`config.mk`:
```
export PLATFORM = ihp-sg13g2
export DESIGN_NAME = srio_tresp_arb
export DESIGN_NICKNAME = d
export VERILOG_FILES = /design/src/rtl/srio_pkg.sv /design/src/rtl/axis_out_reg.sv /design/src/rtl/srio_tresp_arb.sv
export SDC_FILE = /design/constraint.sdc
export NUM_CORES = 1
export LEC_CHECK = 0
export ABC_AREA = 1
export BUFFER_PORTS_ARGS = -buffer_cell sg13g2_buf_2
export CAP_MARGIN = 20
export CORE_MARGIN = 20
export CORE_UTILIZATION = 47
export CTS_BUF_LIST = sg13g2_buf_16
export CTS_CLUSTER_DIAMETER = 100
export CTS_CLUSTER_SIZE = 8
export DETAILED_ROUTE_END_ITERATION = 8
export PLACE_DENSITY = 0.82
export SLEW_MARGIN = 20
export SYNTH_ARGS = -nofsm -noshare
export SYNTH_HDL_FRONTEND = slang
export SYNTH_SLANG_ARGS = --single-unit
export TNS_END_PERCENT = 100
```
`constraint.sdc`:
```
create_clock -name log_clk -period 1.5 [get_ports log_clk]
set_input_delay 0.225 -clock log_clk [delete_from_list [all_inputs] [get_ports log_clk]]
set_output_delay 0.225 -clock log_clk [all_outputs]
set_load 0.005 [all_outputs]
```
`src/rtl/srio_pkg.sv`:
```
// Shared SRIO logical-layer constants: packet types, AXI4-Stream widths and
// the tresp arbiter state encoding.
package srio_pkg;

    localparam logic [3:0] FTYPE_NREAD  = 4'h2;
    localparam logic [3:0] FTYPE_NWRITE = 4'h5;
    localparam logic [3:0] FTYPE_SWRITE = 4'h6;
    localparam logic [3:0] FTYPE_DOORB  = 4'hA;
    localparam logic [3:0] FTYPE_MESSG  = 4'hB;
    localparam logic [3:0] FTYPE_RESP   = 4'hD;

    localparam logic [3:0] TTYPE_NWRITE   = 4'h4;
    localparam logic [3:0] TTYPE_NWRITE_R = 4'h5;
    localparam logic [3:0] TTYPE_NREAD    = 4'h4;
    localparam logic [3:0] TTYPE_RESP_ND  = 4'h0;
    localparam logic [3:0] TTYPE_RESP_D   = 4'h8;

    localparam int unsigned AXIS_DATA_W = 64;
    localparam int unsigned AXIS_KEEP_W = 8;
    localparam int unsigned AXIS_USER_W = 32;

    localparam logic [0:0] ST_ARB  = 1'b0;
    localparam logic [0:0] ST_XFER = 1'b1;

endpackage

```
`src/rtl/axis_out_reg.sv`:
```
// Single-stage AXI4-Stream register slice carrying data, keep, user, last and a
// 1-bit source tag. Contents hold while the downstream stalls.
module axis_out_reg
    import srio_pkg::*;
(
    input  logic                   log_clk,
    input  logic                   log_rst,
    input  logic                   load,
    input  logic [AXIS_DATA_W-1:0] in_data,
    input  logic [AXIS_KEEP_W-1:0] in_keep,
    input  logic [AXIS_USER_W-1:0] in_user,
    input  logic                   in_last,
    input  logic                   in_tag,
    input  logic                   out_ready,
    output logic                   out_valid,
    output logic [AXIS_DATA_W-1:0] out_data,
    output logic [AXIS_KEEP_W-1:0] out_keep,
    output logic [AXIS_USER_W-1:0] out_user,
    output logic                   out_last,
    output logic                   out_tag,
    output logic                   space
);

    logic                   valid_q;
    logic [AXIS_DATA_W-1:0] data_q;
    logic [AXIS_KEEP_W-1:0] keep_q;
    logic [AXIS_USER_W-1:0] user_q;
    logic                   last_q;
    logic                   tag_q;

    always_ff @(posedge log_clk) begin
        if (log_rst) begin
            valid_q <= 1'b0;
            data_q  <= '0;
            keep_q  <= '0;
            user_q  <= '0;
            last_q  <= 1'b0;
            tag_q   <= 1'b0;
        end else if (load) begin
            valid_q <= 1'b1;
            data_q  <= in_data;
            keep_q  <= in_keep;
            user_q  <= in_user;
            last_q  <= in_last;
            tag_q   <= in_tag;
        end else if (out_ready) begin
            valid_q <= 1'b0;
        end
    end

    // A new beat may enter when empty or when the current one leaves this cycle.
    assign space     = ~valid_q | out_ready;
    assign out_valid = valid_q;
    assign out_data  = data_q;
    assign out_keep  = keep_q;
    assign out_user  = user_q;
    assign out_last  = last_q;
    assign out_tag   = tag_q;

endmodule

```
`src/rtl/srio_tresp_arb.sv`:
```
// Packet-atomic round-robin arbiter sharing the SRIO tresp channel between the
// doorbell responder (s0) and the NWRITE/NREAD response generator (s1).
module srio_tresp_arb
    import srio_pkg::*;
#(
    parameter int SIM = 1
) (
    input  logic                   log_clk,
    input  logic                   log_rst,
    input  logic                   s0_tvalid,
    output logic                   s0_tready,
    input  logic                   s0_tlast,
    input  logic [AXIS_DATA_W-1:0] s0_tdata,
    input  logic [AXIS_KEEP_W-1:0] s0_tkeep,
    input  logic [AXIS_USER_W-1:0] s0_tuser,
    input  logic                   s1_tvalid,
    output logic                   s1_tready,
    input  logic                   s1_tlast,
    input  logic [AXIS_DATA_W-1:0] s1_tdata,
    input  logic [AXIS_KEEP_W-1:0] s1_tkeep,
    input  logic [AXIS_USER_W-1:0] s1_tuser,
    input  logic                   tresp_tready_in,
    output logic                   tresp_tvalid_o,
    output logic                   tresp_tlast_o,
    output logic [AXIS_DATA_W-1:0] tresp_tdata_o,
    output logic [AXIS_KEEP_W-1:0] tresp_tkeep_o,
    output logic [AXIS_USER_W-1:0] tresp_tuser_o,
    output logic [1:0]             grant,
    output logic                   busy,
    output logic [15:0]            pkt_cnt0,
    output logic [15:0]            pkt_cnt1
);

    if (SIM < 0 || SIM > 1) begin : g_sim_chk
        $error("SIM must be 0 or 1");
    end

    logic [0:0] state_q, state_d;
    logic       rr_q, rr_d;
    logic [1:0] grant_q, grant_d;
    logic [15:0] cnt0_q, cnt1_q;

    logic                   sel;
    logic                   space;
    logic                   accept;
    logic                   in_last;
    logic [AXIS_DATA_W-1:0] in_data;
    logic [AXIS_KEEP_W-1:0] in_keep;
    logic [AXIS_USER_W-1:0] in_user;
    logic                   out_tag;
    logic                   out_hs_last;

    assign sel     = grant_q[1];
    assign in_last = sel ? s1_tlast : s0_tlast;
    assign in_data = sel ? s1_tdata : s0_tdata;
    assign in_keep = sel ? s1_tkeep : s0_tkeep;
    assign in_user = sel ? s1_tuser : s0_tuser;

    assign s0_tready = (state_q == ST_XFER) & grant_q[0] & space;
    assign s1_tready = (state_q == ST_XFER) & grant_q[1] & space;
    assign accept    = (s0_tready & s0_tvalid) | (s1_tready & s1_tvalid);

    always_comb begin
        state_d = state_q;
        rr_d    = rr_q;
        grant_d = grant_q;
        case (state_q)
            ST_ARB: begin
                if (s0_tvalid | s1_tvalid) begin
                    state_d = ST_XFER;
                    if (s0_tvalid & s1_tvalid) begin
                        grant_d = rr_q ? 2'b10 : 2'b01;
                    end else begin
                        grant_d = s1_tvalid ? 2'b10 : 2'b01;
                    end
                end
            end
            ST_XFER: begin
                // Packet ends on input-side tlast; the other source gets priority next.
                if (accept & in_last) begin
                    state_d = ST_ARB;
                    grant_d = 2'b00;
                    rr_d    = ~sel;
                end
            end
            default: begin
                state_d = ST_ARB;
                grant_d = 2'b00;
            end
        endcase
    end

    always_ff @(posedge log_clk) begin
        if (log_rst) begin
            state_q <= ST_ARB;
            rr_q    <= 1'b0;
            grant_q <= 2'b00;
        end else begin
            state_q <= state_d;
            rr_q    <= rr_d;
            grant_q <= grant_d;
        end
    end

    axis_out_reg u_out_reg (
        .log_clk   (log_clk),
        .log_rst   (log_rst),
        .load      (accept),
        .in_data   (in_data),
        .in_keep   (in_keep),
        .in_user   (in_user),
        .in_last   (in_last),
        .in_tag    (sel),
        .out_ready (tresp_tready_in),
        .out_valid (tresp_tvalid_o),
        .out_data  (tresp_tdata_o),
        .out_keep  (tresp_tkeep_o),
        .out_user  (tresp_tuser_o),
        .out_last  (tresp_tlast_o),
        .out_tag   (out_tag),
        .space     (space)
    );

    // Packets are counted as they leave, attributed by the tag stored with the beat.
    assign out_hs_last = tresp_tvalid_o & tresp_tready_in & tresp_tlast_o;

    always_ff @(posedge log_clk) begin
        if (log_rst) begin
            cnt0_q <= 16'h0000;
            cnt1_q <= 16'h0000;
        end else if (out_hs_last) begin
            if (out_tag) begin
                cnt1_q <= cnt1_q + 16'd1;
            end else begin
                cnt0_q <= cnt0_q + 16'd1;
            end
        end
    end

    assign grant    = grant_q;
    assign busy     = (|grant_q) | tresp_tvalid_o;
    assign pkt_cnt0 = cnt0_q;
    assign pkt_cnt1 = cnt1_q;

endmodule

```
==> results.json, run 1 <==
{
  "clock-sinks": 143,
  "grtUsageTotal": 0.129,
  "violations": "max-fanout violations",
  "start_util": 0.490,
  "die_w_um": 197,
  "crit_required_ps": 1660,
  "worst_slew_pin_slew_ps": 176,
  "critPathBufInv": 1,
  "clk_path_buf_depth": 3,
  "ys_warn_count": 1,
  "cts_buffers": 49,
  "endpoint_kind": "register",
  "crit_type": "reg2reg",
  "dp.cells": 1221,
  "overflow": 0,
  "syn_area_mm2": 0.0116,
  "synth_seq_cells": 143,
  "grt_pass1_wl_um": 55400,
  "dieArea_mm2": 0.0389,
  "dr.pass1.iters": 4,
  "arrival_ps": 1630,
  "cp_slowest_stage_delay_ps": 200,
  "setup_viol": 0,
  "fin_cells": 1294,
  "p_leak_nw": 481,
  "ys_types": 21,
  "post_route_cells_drive_above_1_share": 0.358,
  "yosysTopAreaCell": "dfrbpq_1",
  "root_buffer": "buf_16",
  "rsz0062_at_grt": "true",
  "fill_cells": 872,
  "vias": 7253,
  "die_y_um": 197,
  "yosysTopAreaCellShare": 0.603,
  "vdd_drop_max_mv": 18.6,
  "finalMaxSlewViolations": 0,
  "antenna_found_initial": 0,
  "relSlewSlack": 0.930,
  "core_area_mm2": 0.0237,
  "insertion_delay_ps": 290,
  "cts_tree": "done",
  "wl_metal3_um": 17300,
  "crit_family": "simple AND/OR/NAND/NOR gates",
  "port_buffers": 357,
  "critical_path.cell_chain": "nand3_1 -> nor2b_2 -> nand3_1 -> nor3_2 -> nand4_1 -> buf_2 -> nor2_2 -> nand2_2 -> nor2_2 -> o21ai_1 -> nor2b_1",
  "num_io_pins": 358,
  "fin_crit_sh": 0.978,
  "cap_violations": 0,
  "grt_max_degree": 17,
  "start_kind": "register",
  "drt_iter0_drc": 500,
  "wl_metal4_um": 1860,
  "viasPerCell": 5.61,
  "utilization": 0.796,
  "synth_cells": 679,
  "final_period_minus_worst_setup_slack_ps": 1470,
  "rows": 40,
  "slowest_stage": "dfrbpq_2",
  "htreeDepth": 5,
  "hold_viol": 0,
  "critPathMaxFanout": 3,
  "seq_area_frac_synth": 0.603,
  "grt_pass1_vias": 7165,
  "globalplace.congestion": 0.627,
  "drc_errors": 0,
  "synth_area_leaders": "dfrbpq_1 60%, a22oi_1 9.8%, a21oi_1 8.7%",
  "fmax_mhz": 682,
  "taps": 0,
  "power_density_mw_per_mm2": 651,
  "routed_wl_um": 38700,
  "fin_nets": 1496,
  "outcome": "complete, but fails checks",
  "clk_pin_slew_worst_paths_ps": 20,
  "avgSynthCellArea_um2": 17.1,
  "drv_fanout": 1,
  "wl_per_cell_um": 29.9,
  "area_growth_pct": 62.6,
  "hold_class": "in2reg",
  "dp_hpwl_um": 28700,
  "drt-metal2-wl_um": 19500,
  "ant_nets": 0,
  "n_antenna_cell": 0,
  "skew_ps": 5.63
}
## worst paths after layout
path	start	end	slack, ps	cells after the start
worst min-delay path	s1_tdata[12]	u_out_reg.out_data[12]	120	3
worst min register to register	rr_q	rr_q	310	2
worst max-delay path	u_out_reg.out_valid	pkt_cnt1[14]	30	11
worst max register to register	u_out_reg.out_valid	pkt_cnt1[14]	30	11
## layout by cell type (no fill, tap or decap), types with 2 or more instances in the layout
cell type	netlist	routed
dfrbpq_1	143	141
nor3_1	31	27
buf_8	0	14
nor2_1	39	37
dfrbpq_2	0	2
nor2b_1	5	4
buf_4	0	5
nand3_1	5	5
inv_1	32	46
nor2_2	3	5
nor3_2	5	9
tiehi	1	143
nand2_1	129	129
and2_1	2	2
nor2b_2	2	3
a22oi_1	105	105
buf_1	45	70
buf_16	0	49
buf_2	8	373
a21oi_1	112	112
nand4_1	4	4
o21ai_1	5	5
## sequential cells by signal, summed over array words and instances (netlist names), 2 cells and up
signal	count
pkt_cnt0	16
u_out_reg.out_keep	8
u_out_reg.out_data	64
grant	2
pkt_cnt1	16
u_out_reg.out_user	32
## kinds of logic (layout without fill, tap and decap cells)
kind of cell,after synthesis,in the layout,share of synthesized area
AND/OR/NAND/NOR,228,228,0.158
AO/OA/AOI/OAI,222,222,0.189
other,1,143,0.000625
flip-flops,143,143,0.603
buffers and inverters,85,558,0.0494
## worst reg2reg max path: stages (launching register included)
cell and delay (ps):
dfrbpq_2 200, nand3_1 140, nor2b_2 90, nand3_1 130
nor3_2 140, nand4_1 140, buf_2 130, nor2_2 80
nand2_2 80, nor2_2 70, o21ai_1 90, nor2b_1 60
## report_power, final
group          internal, W  switching, W  total [W]
clock network      0.00476       0.00170    0.00646
registers          0.00528     0.0000305    0.00531
logic             0.000263      0.000276   0.000539
total               0.0103       0.00201     0.0123
## what timing repair did
item | 4_1_cts | 5_1_grt
setup buffers | 1 | 8
setup endpoints to repair | 1 | 57
pin swaps | 0 | 10
gates resized for setup | 0 | 15
hold buffers | 0 | 0
## per-layer routing
layer   share of wire  track usage
Metal2           0.50        0.327
Metal3           0.45        0.199
Metal4          0.048      0.00422
Metal5         0.0021            0
## cells in the mapped netlist
cell,instances
a22oi_1,105
nand3b_1,1
nand3_1,5
a21oi_1,112
nand2b_2,1
tiehi,1
nor2b_2,2
buf_2,8
and2_1,2
nand4_1,4
nor2_2,3
nand2_2,1
buf_1,45
nor2b_1,5
dfrbpq_1,143
nor3_1,31
o21ai_1,5
nand2_1,129
nor3_2,5
inv_1,32
nor2_1,39
## final cells by class
| cell class | count | area (um2) | area share |
|---|---|---|---|
| clock buffer | 49 | 2220 | 0.118 |
| clock inverter | 15 | 81.6 | 0.00432 |
| inverter | 32 | 176 | 0.00931 |
| multi-input combinational | 450 | 4080 | 0.216 |
| sequential | 143 | 7010 | 0.371 |
| tie | 143 | 1040 | 0.0549 |
| timing repair buffer | 462 | 4290 | 0.227 |
## through the flow
stage          setup TNS [ps]  setup slack (ps)  area, um2  power [W]  hold WS, ps
6_report                    0              32.9      18900     0.0123          117
5_1_grt                  -457             -89.7      18900     0.0125         92.7
4_1_cts                     0              32.6      18800     0.0123         87.4
3_5_place_dp            -92.3             -66.3      16500    0.00585          291
3_3_place_gp                0              40.2      16500    0.00584          288
2_1_floorplan               0               106      12700    0.00551          278
No activity file was read; power rests on OpenSTA's default activity.
==> run 2, diff against run 1 <==
Settings changed: CELL_PAD_IN_SITES_DETAIL_PLACEMENT set to 1, CELL_PAD_IN_SITES_GLOBAL_PLACEMENT set to 1, CORE_UTILIZATION 47 to 36, PLACE_DENSITY 0.82 to unset, PLACE_DENSITY_LB_ADDON set to 0.1, RECOVER_POWER set to 50.
==> results.json, run 2 (synthesis gave the netlist of run 1 again) <==
{
  "post_route_cells_drive_above_1_share": 0.285,
  "outcome": "complete, but fails checks",
  "p_leak_nw": 765,
  "grt_pass1_wl_um": 57600,
  "cts_buffers": 49,
  "fin_nets": 1512,
  "ctsHoldBuffers": 0,
  "finalMaxSlewViolations": 0,
  "ant_nets": 0,
  "wl_per_cell_um": 30.3,
  "core_area_mm2": 0.0311,
  "cap_violations": 0,
  "dp.cells": 1234,
  "viasPerCell": 5.27,
  "crit_required_ps": 1650,
  "final_area_mm2": 0.0189,
  "clk_path_buf_depth": 3,
  "antenna_found_initial": 0,
  "worst_slew_pin_slew_ps": 206,
  "arrival_ps": 1610,
  "vias": 6898,
  "dp_hpwl_um": 32300,
  "fill_cells": 2128,
  "final_period_minus_worst_setup_slack_ps": 1460,
  "vdd_drop_max_mv": 8.50,
  "hold_class": "in2reg",
  "overflow": 0,
  "root_buffer": "buf_16",
  "fmax_mhz": 687,
  "placed_area_mm2": 0.0166,
  "rows": 46,
  "start_util": 0.373,
  "clk_pin_slew_worst_paths_ps": 20,
  "grtUsageTotal": 0.107,
  "setup_slack_ps": 44.5,
  "n_antenna_cell": 0,
  "power_density_mw_per_mm2": 647,
  "crit_type": "reg2reg",
  "violations": "max-fanout violations",
  "drt_iter0_drc": 320,
  "hold_viol": 0,
  "start_kind": "register",
  "cts_tree": "done",
  "drc_errors": 0,
  "relSlewSlack": 0.918,
  "drv_fanout": 1,
  "dieArea_mm2": 0.0483,
  "dr.pass1.iters": 4,
  "die_w_um": 220,
  "port_buffers": 357,
  "mostFrequentLayoutCells": "277 x buf_2, 180 x buf_1, 143 x tiehi, 139 x dfrbpq_1, 127 x nand2_1",
  "grt_pass1_vias": 7409,
  "largest_reg_flops": 64,
  "finalSetupTns_ps": 0,
  "routed_wl_um": 39700,
  "critPathMaxFanout": 3,
  "holdPathStages": 3,
  "skew_ps": 7.96,
  "setup_viol": 0,
  "taps": 0,
  "reg2reg_depth": 10,
  "num_io_pins": 358,
  "dp_slack_ps": 6.90,
  "grt_max_degree": 17,
  "fin_crit_sh": 0.970,
  "p_total_w": 0.0123,
  "rsz0062_at_grt": "true",
  "globalplace.congestion": 0.623,
  "htreeDepth": 5,
  "final_common_cell": "buf_2",
  "endpoint_kind": "register",
  "insertion_delay_ps": 290,
  "area_growth_pct": 62.9,
  "die_y_um": 220,
  "clock-sinks": 143,
  "fin_cells": 1310
}
[run 2: cell count changes in the layout (fill, tap and decap cells not counted), sizes merged]
cell | previous run | this run
buf | 511 | 527
[run 2: power by group]
part	switching, W	internal (W)
combinational	0.000275	0.000260
clock	0.00165	0.00475
sequential	0.0000267	0.00528
total	0.00196	0.0103
[run 2: repair_timing]
action,4_1_cts,5_1_grt
endpoints found under the setup margin,0,26
resized for setup,0,23
setup buffers,0,12
[run 2: cell type report]
| type | count | area, um2 | area share |
|---|---|---|---|
| sequential | 143 | 7010 | 0.370 |
| timing repair buffer | 478 | 4310 | 0.228 |
| clock inverter | 15 | 81.6 | 0.00431 |
| inverter | 32 | 174 | 0.00920 |
| multi-input combinational | 450 | 4090 | 0.216 |
| clock buffer | 49 | 2220 | 0.117 |
| tie | 143 | 1040 | 0.0548 |
[run 2: per-layer routing]
metal   wire length (um)  vias up  global-route usage  part of all wire
Metal1                 -     3609                   -                 -
Metal2             21100     3183               0.270              0.53
Metal3             17800      106               0.169              0.45
Metal4               778        0             0.00156             0.020
Metal5                 0        -                   0                 0
[run 2: final timing paths]
| kind | startpoint | endpoint | slack [ps] |
|---|---|---|---|
| setup / recovery | u_out_reg.out_last | pkt_cnt0[13] | 40 |
| hold / removal | s1_tdata[20] | u_out_reg.out_data[20] | 120 |
| setup reg to reg | u_out_reg.out_last | pkt_cnt0[13] | 40 |
| hold reg to reg | rr_q | rr_q | 300 |
[run 2: worst max-delay path, stage by stage, from the launching register on]
cell	delay, ps
dfrbpq_2	190
nand3_1	140
nor2_2	90
nand4_1	140
nor3_2	110
nand4_1	180
buf_2	130
nor2_2	90
and2_1	120
nor2_2	40
nor3_2	90
[run 2: metrics by stage]
step | util | hold slack [ps]
after floorplan | - | 278
after global placement | 0.534 | 291
after detailed placement | 0.534 | 291
after CTS | 0.608 | 90.9
after global routing | 0.608 | 94.1
final | 0.608 | 117
==> run 3, diff against run 2 <==
Settings changed: CAP_MARGIN 20 to 0, CORE_ASPECT_RATIO set to 1.1, RECOVER_POWER 50 to 100.
==> results.json, run 3 (synthesis gave the netlist of run 1 again) <==
{
  "outcome": "complete, but fails checks",
  "violations": "max-fanout violations",
  "grt_max_degree": 17,
  "htreeDepth": 5,
  "cp.depth": 11,
  "viasPerCell": 5.22,
  "antenna_found_initial": 0,
  "ctsHoldBuffers": 0,
  "root_buffer": "buf_16",
  "hold_class": "in2reg",
  "final_common_cell": "buf_2",
  "grt_pass1_vias": 7452,
  "ant_nets": 0,
  "rsz0062_at_grt": "true",
  "fmax_mhz": 695,
  "arrival_ps": 1610,
  "cp_slowest_stage_delay_ps": 190,
  "insertion_delay_ps": 280,
  "vdd_drop_max_mv": 15.9,
  "start_kind": "register",
  "die_y_um": 228,
  "n_antenna_cell": 0,
  "fin_crit_sh": 0.959,
  "drc_errors": 0,
  "dp.cells": 1233,
  "clk_pin_slew_worst_paths_ps": 20,
  "dp_hpwl_um": 32000,
  "globalplace.congestion": 0.612,
  "cts_buffers": 49,
  "cts_tree": "done",
  "post_route_cells_drive_above_1_share": 0.249,
  "relSlewSlack": 0.923,
  "finalMaxSlewViolations": 0,
  "hold_viol": 0,
  "rows": 49,
  "final_area_mm2": 0.0187,
  "critPathBufInv": 2,
  "clk_path_buf_depth": 3,
  "critical_path.cell_chain": "nand3_1 -> nor2_2 -> nand4_1 -> buf_2 -> nor3_2 -> nand4_1 -> buf_2 -> nor3_2 -> nand3_1 -> nand2_1 -> nor2_1",
  "slowest_stage": "dfrbpq_2",
  "largest_reg_flops": 64,
  "worst_slew_pin_slew_ps": 194,
  "reg2reg_depth": 11,
  "critPathMaxFanout": 5,
  "drt_iter0_drc": 254,
  "cap_violations": 0,
  "dieArea_mm2": 0.0483,
  "power_density_mw_per_mm2": 655,
  "die_w_um": 211,
  "area_growth_pct": 61.1,
  "p_total_w": 0.0123,
  "start_util": 0.367,
  "drv_fanout": 1,
  "p_leak_nw": 797,
  "grtUsageTotal": 0.106,
  "dr.pass1.iters": 4,
  "taps": 0,
  "crit_required_ps": 1670,
  "port_buffers": 357,
  "core_area_mm2": 0.0317,
  "reg2reg_setup_slack_ps": 60,
  "overflow": 0,
  "clock-sinks": 143,
  "wl_per_cell_um": 30.1,
  "finalSetupTns_ps": 0,
  "crit_type": "reg2reg",
  "endpoint_kind": "register",
  "final_period_minus_worst_setup_slack_ps": 1440,
  "fin_cells": 1311,
  "grt_pass1_wl_um": 56700,
  "num_io_pins": 358,
  "skew_ps": 5.01,
  "utilization": 0.592,
  "mostFrequentLayoutCells": "243 x buf_2, 222 x buf_1, 143 x tiehi, 142 x dfrbpq_1, 128 x nand2_1",
  "holdPathStages": 3,
  "routed_wl_um": 39400,
  "setup_viol": 0,
  "fin_nets": 1513,
  "crit_family": "simple AND/OR/NAND/NOR gates",
  "placed_area_mm2": 0.0165,
  "vias": 6843,
  "fill_cells": 2211
}
[run 3: routing by layer]
layer,share of wire,track usage,wire length [um]
Metal2,0.51,0.255,20200
Metal3,0.47,0.174,18400
Metal4,0.022,0.00408,853
Metal5,0,0,0
[run 3: cell type report]
type                       count  area (um2)  share of cell area
clock buffer                  49        2220               0.119
clock inverter                15        81.6             0.00436
inverter                      32         174             0.00930
multi-input combinational    450        4080               0.218
sequential                   143        7010               0.374
tie                          143        1040              0.0554
timing repair buffer         479        4130               0.220
[run 3: path summary, 6_finish.rpt]
kind / startpoint / end
worst max-delay path: u_out_reg.out_valid / pkt_cnt0[15]
worst min-delay path: s1_tdata[28] / u_out_reg.out_data[28]
worst max register to register: u_out_reg.out_valid / pkt_cnt0[15]
worst min register to register: rr_q / rr_q
[run 3: stage by stage]
stage	hold slack [ps]	worst slack, ps
detailed placement	294	-61.3
global placement	289	13.3
finish	119	61.8
CTS	93.2	19.9
floorplan	278	106
global route	98.6	-92.7
[run 3: report_power, final]
| part | internal, W | total (W) | switching, W |
|---|---|---|---|
| registers | 0.00528 | 0.00531 | 0.0000266 |
| logic | 0.000251 | 0.000530 | 0.000279 |
| clock network | 0.00475 | 0.00643 | 0.00167 |
[run 3: tightest hold or removal path, cell delays in order]
cell and delay (ps):
buf_2 60, nand2_1 30, a21oi_1 50
[run 3: what timing repair did]
item / CTS / global route
pin swaps: 1 / 7
setup buffers: 2 / 12
gates resized for setup: 0 / 17
endpoints found under the setup margin: 5 / 62
endpoints found under the hold margin: 0 / 0
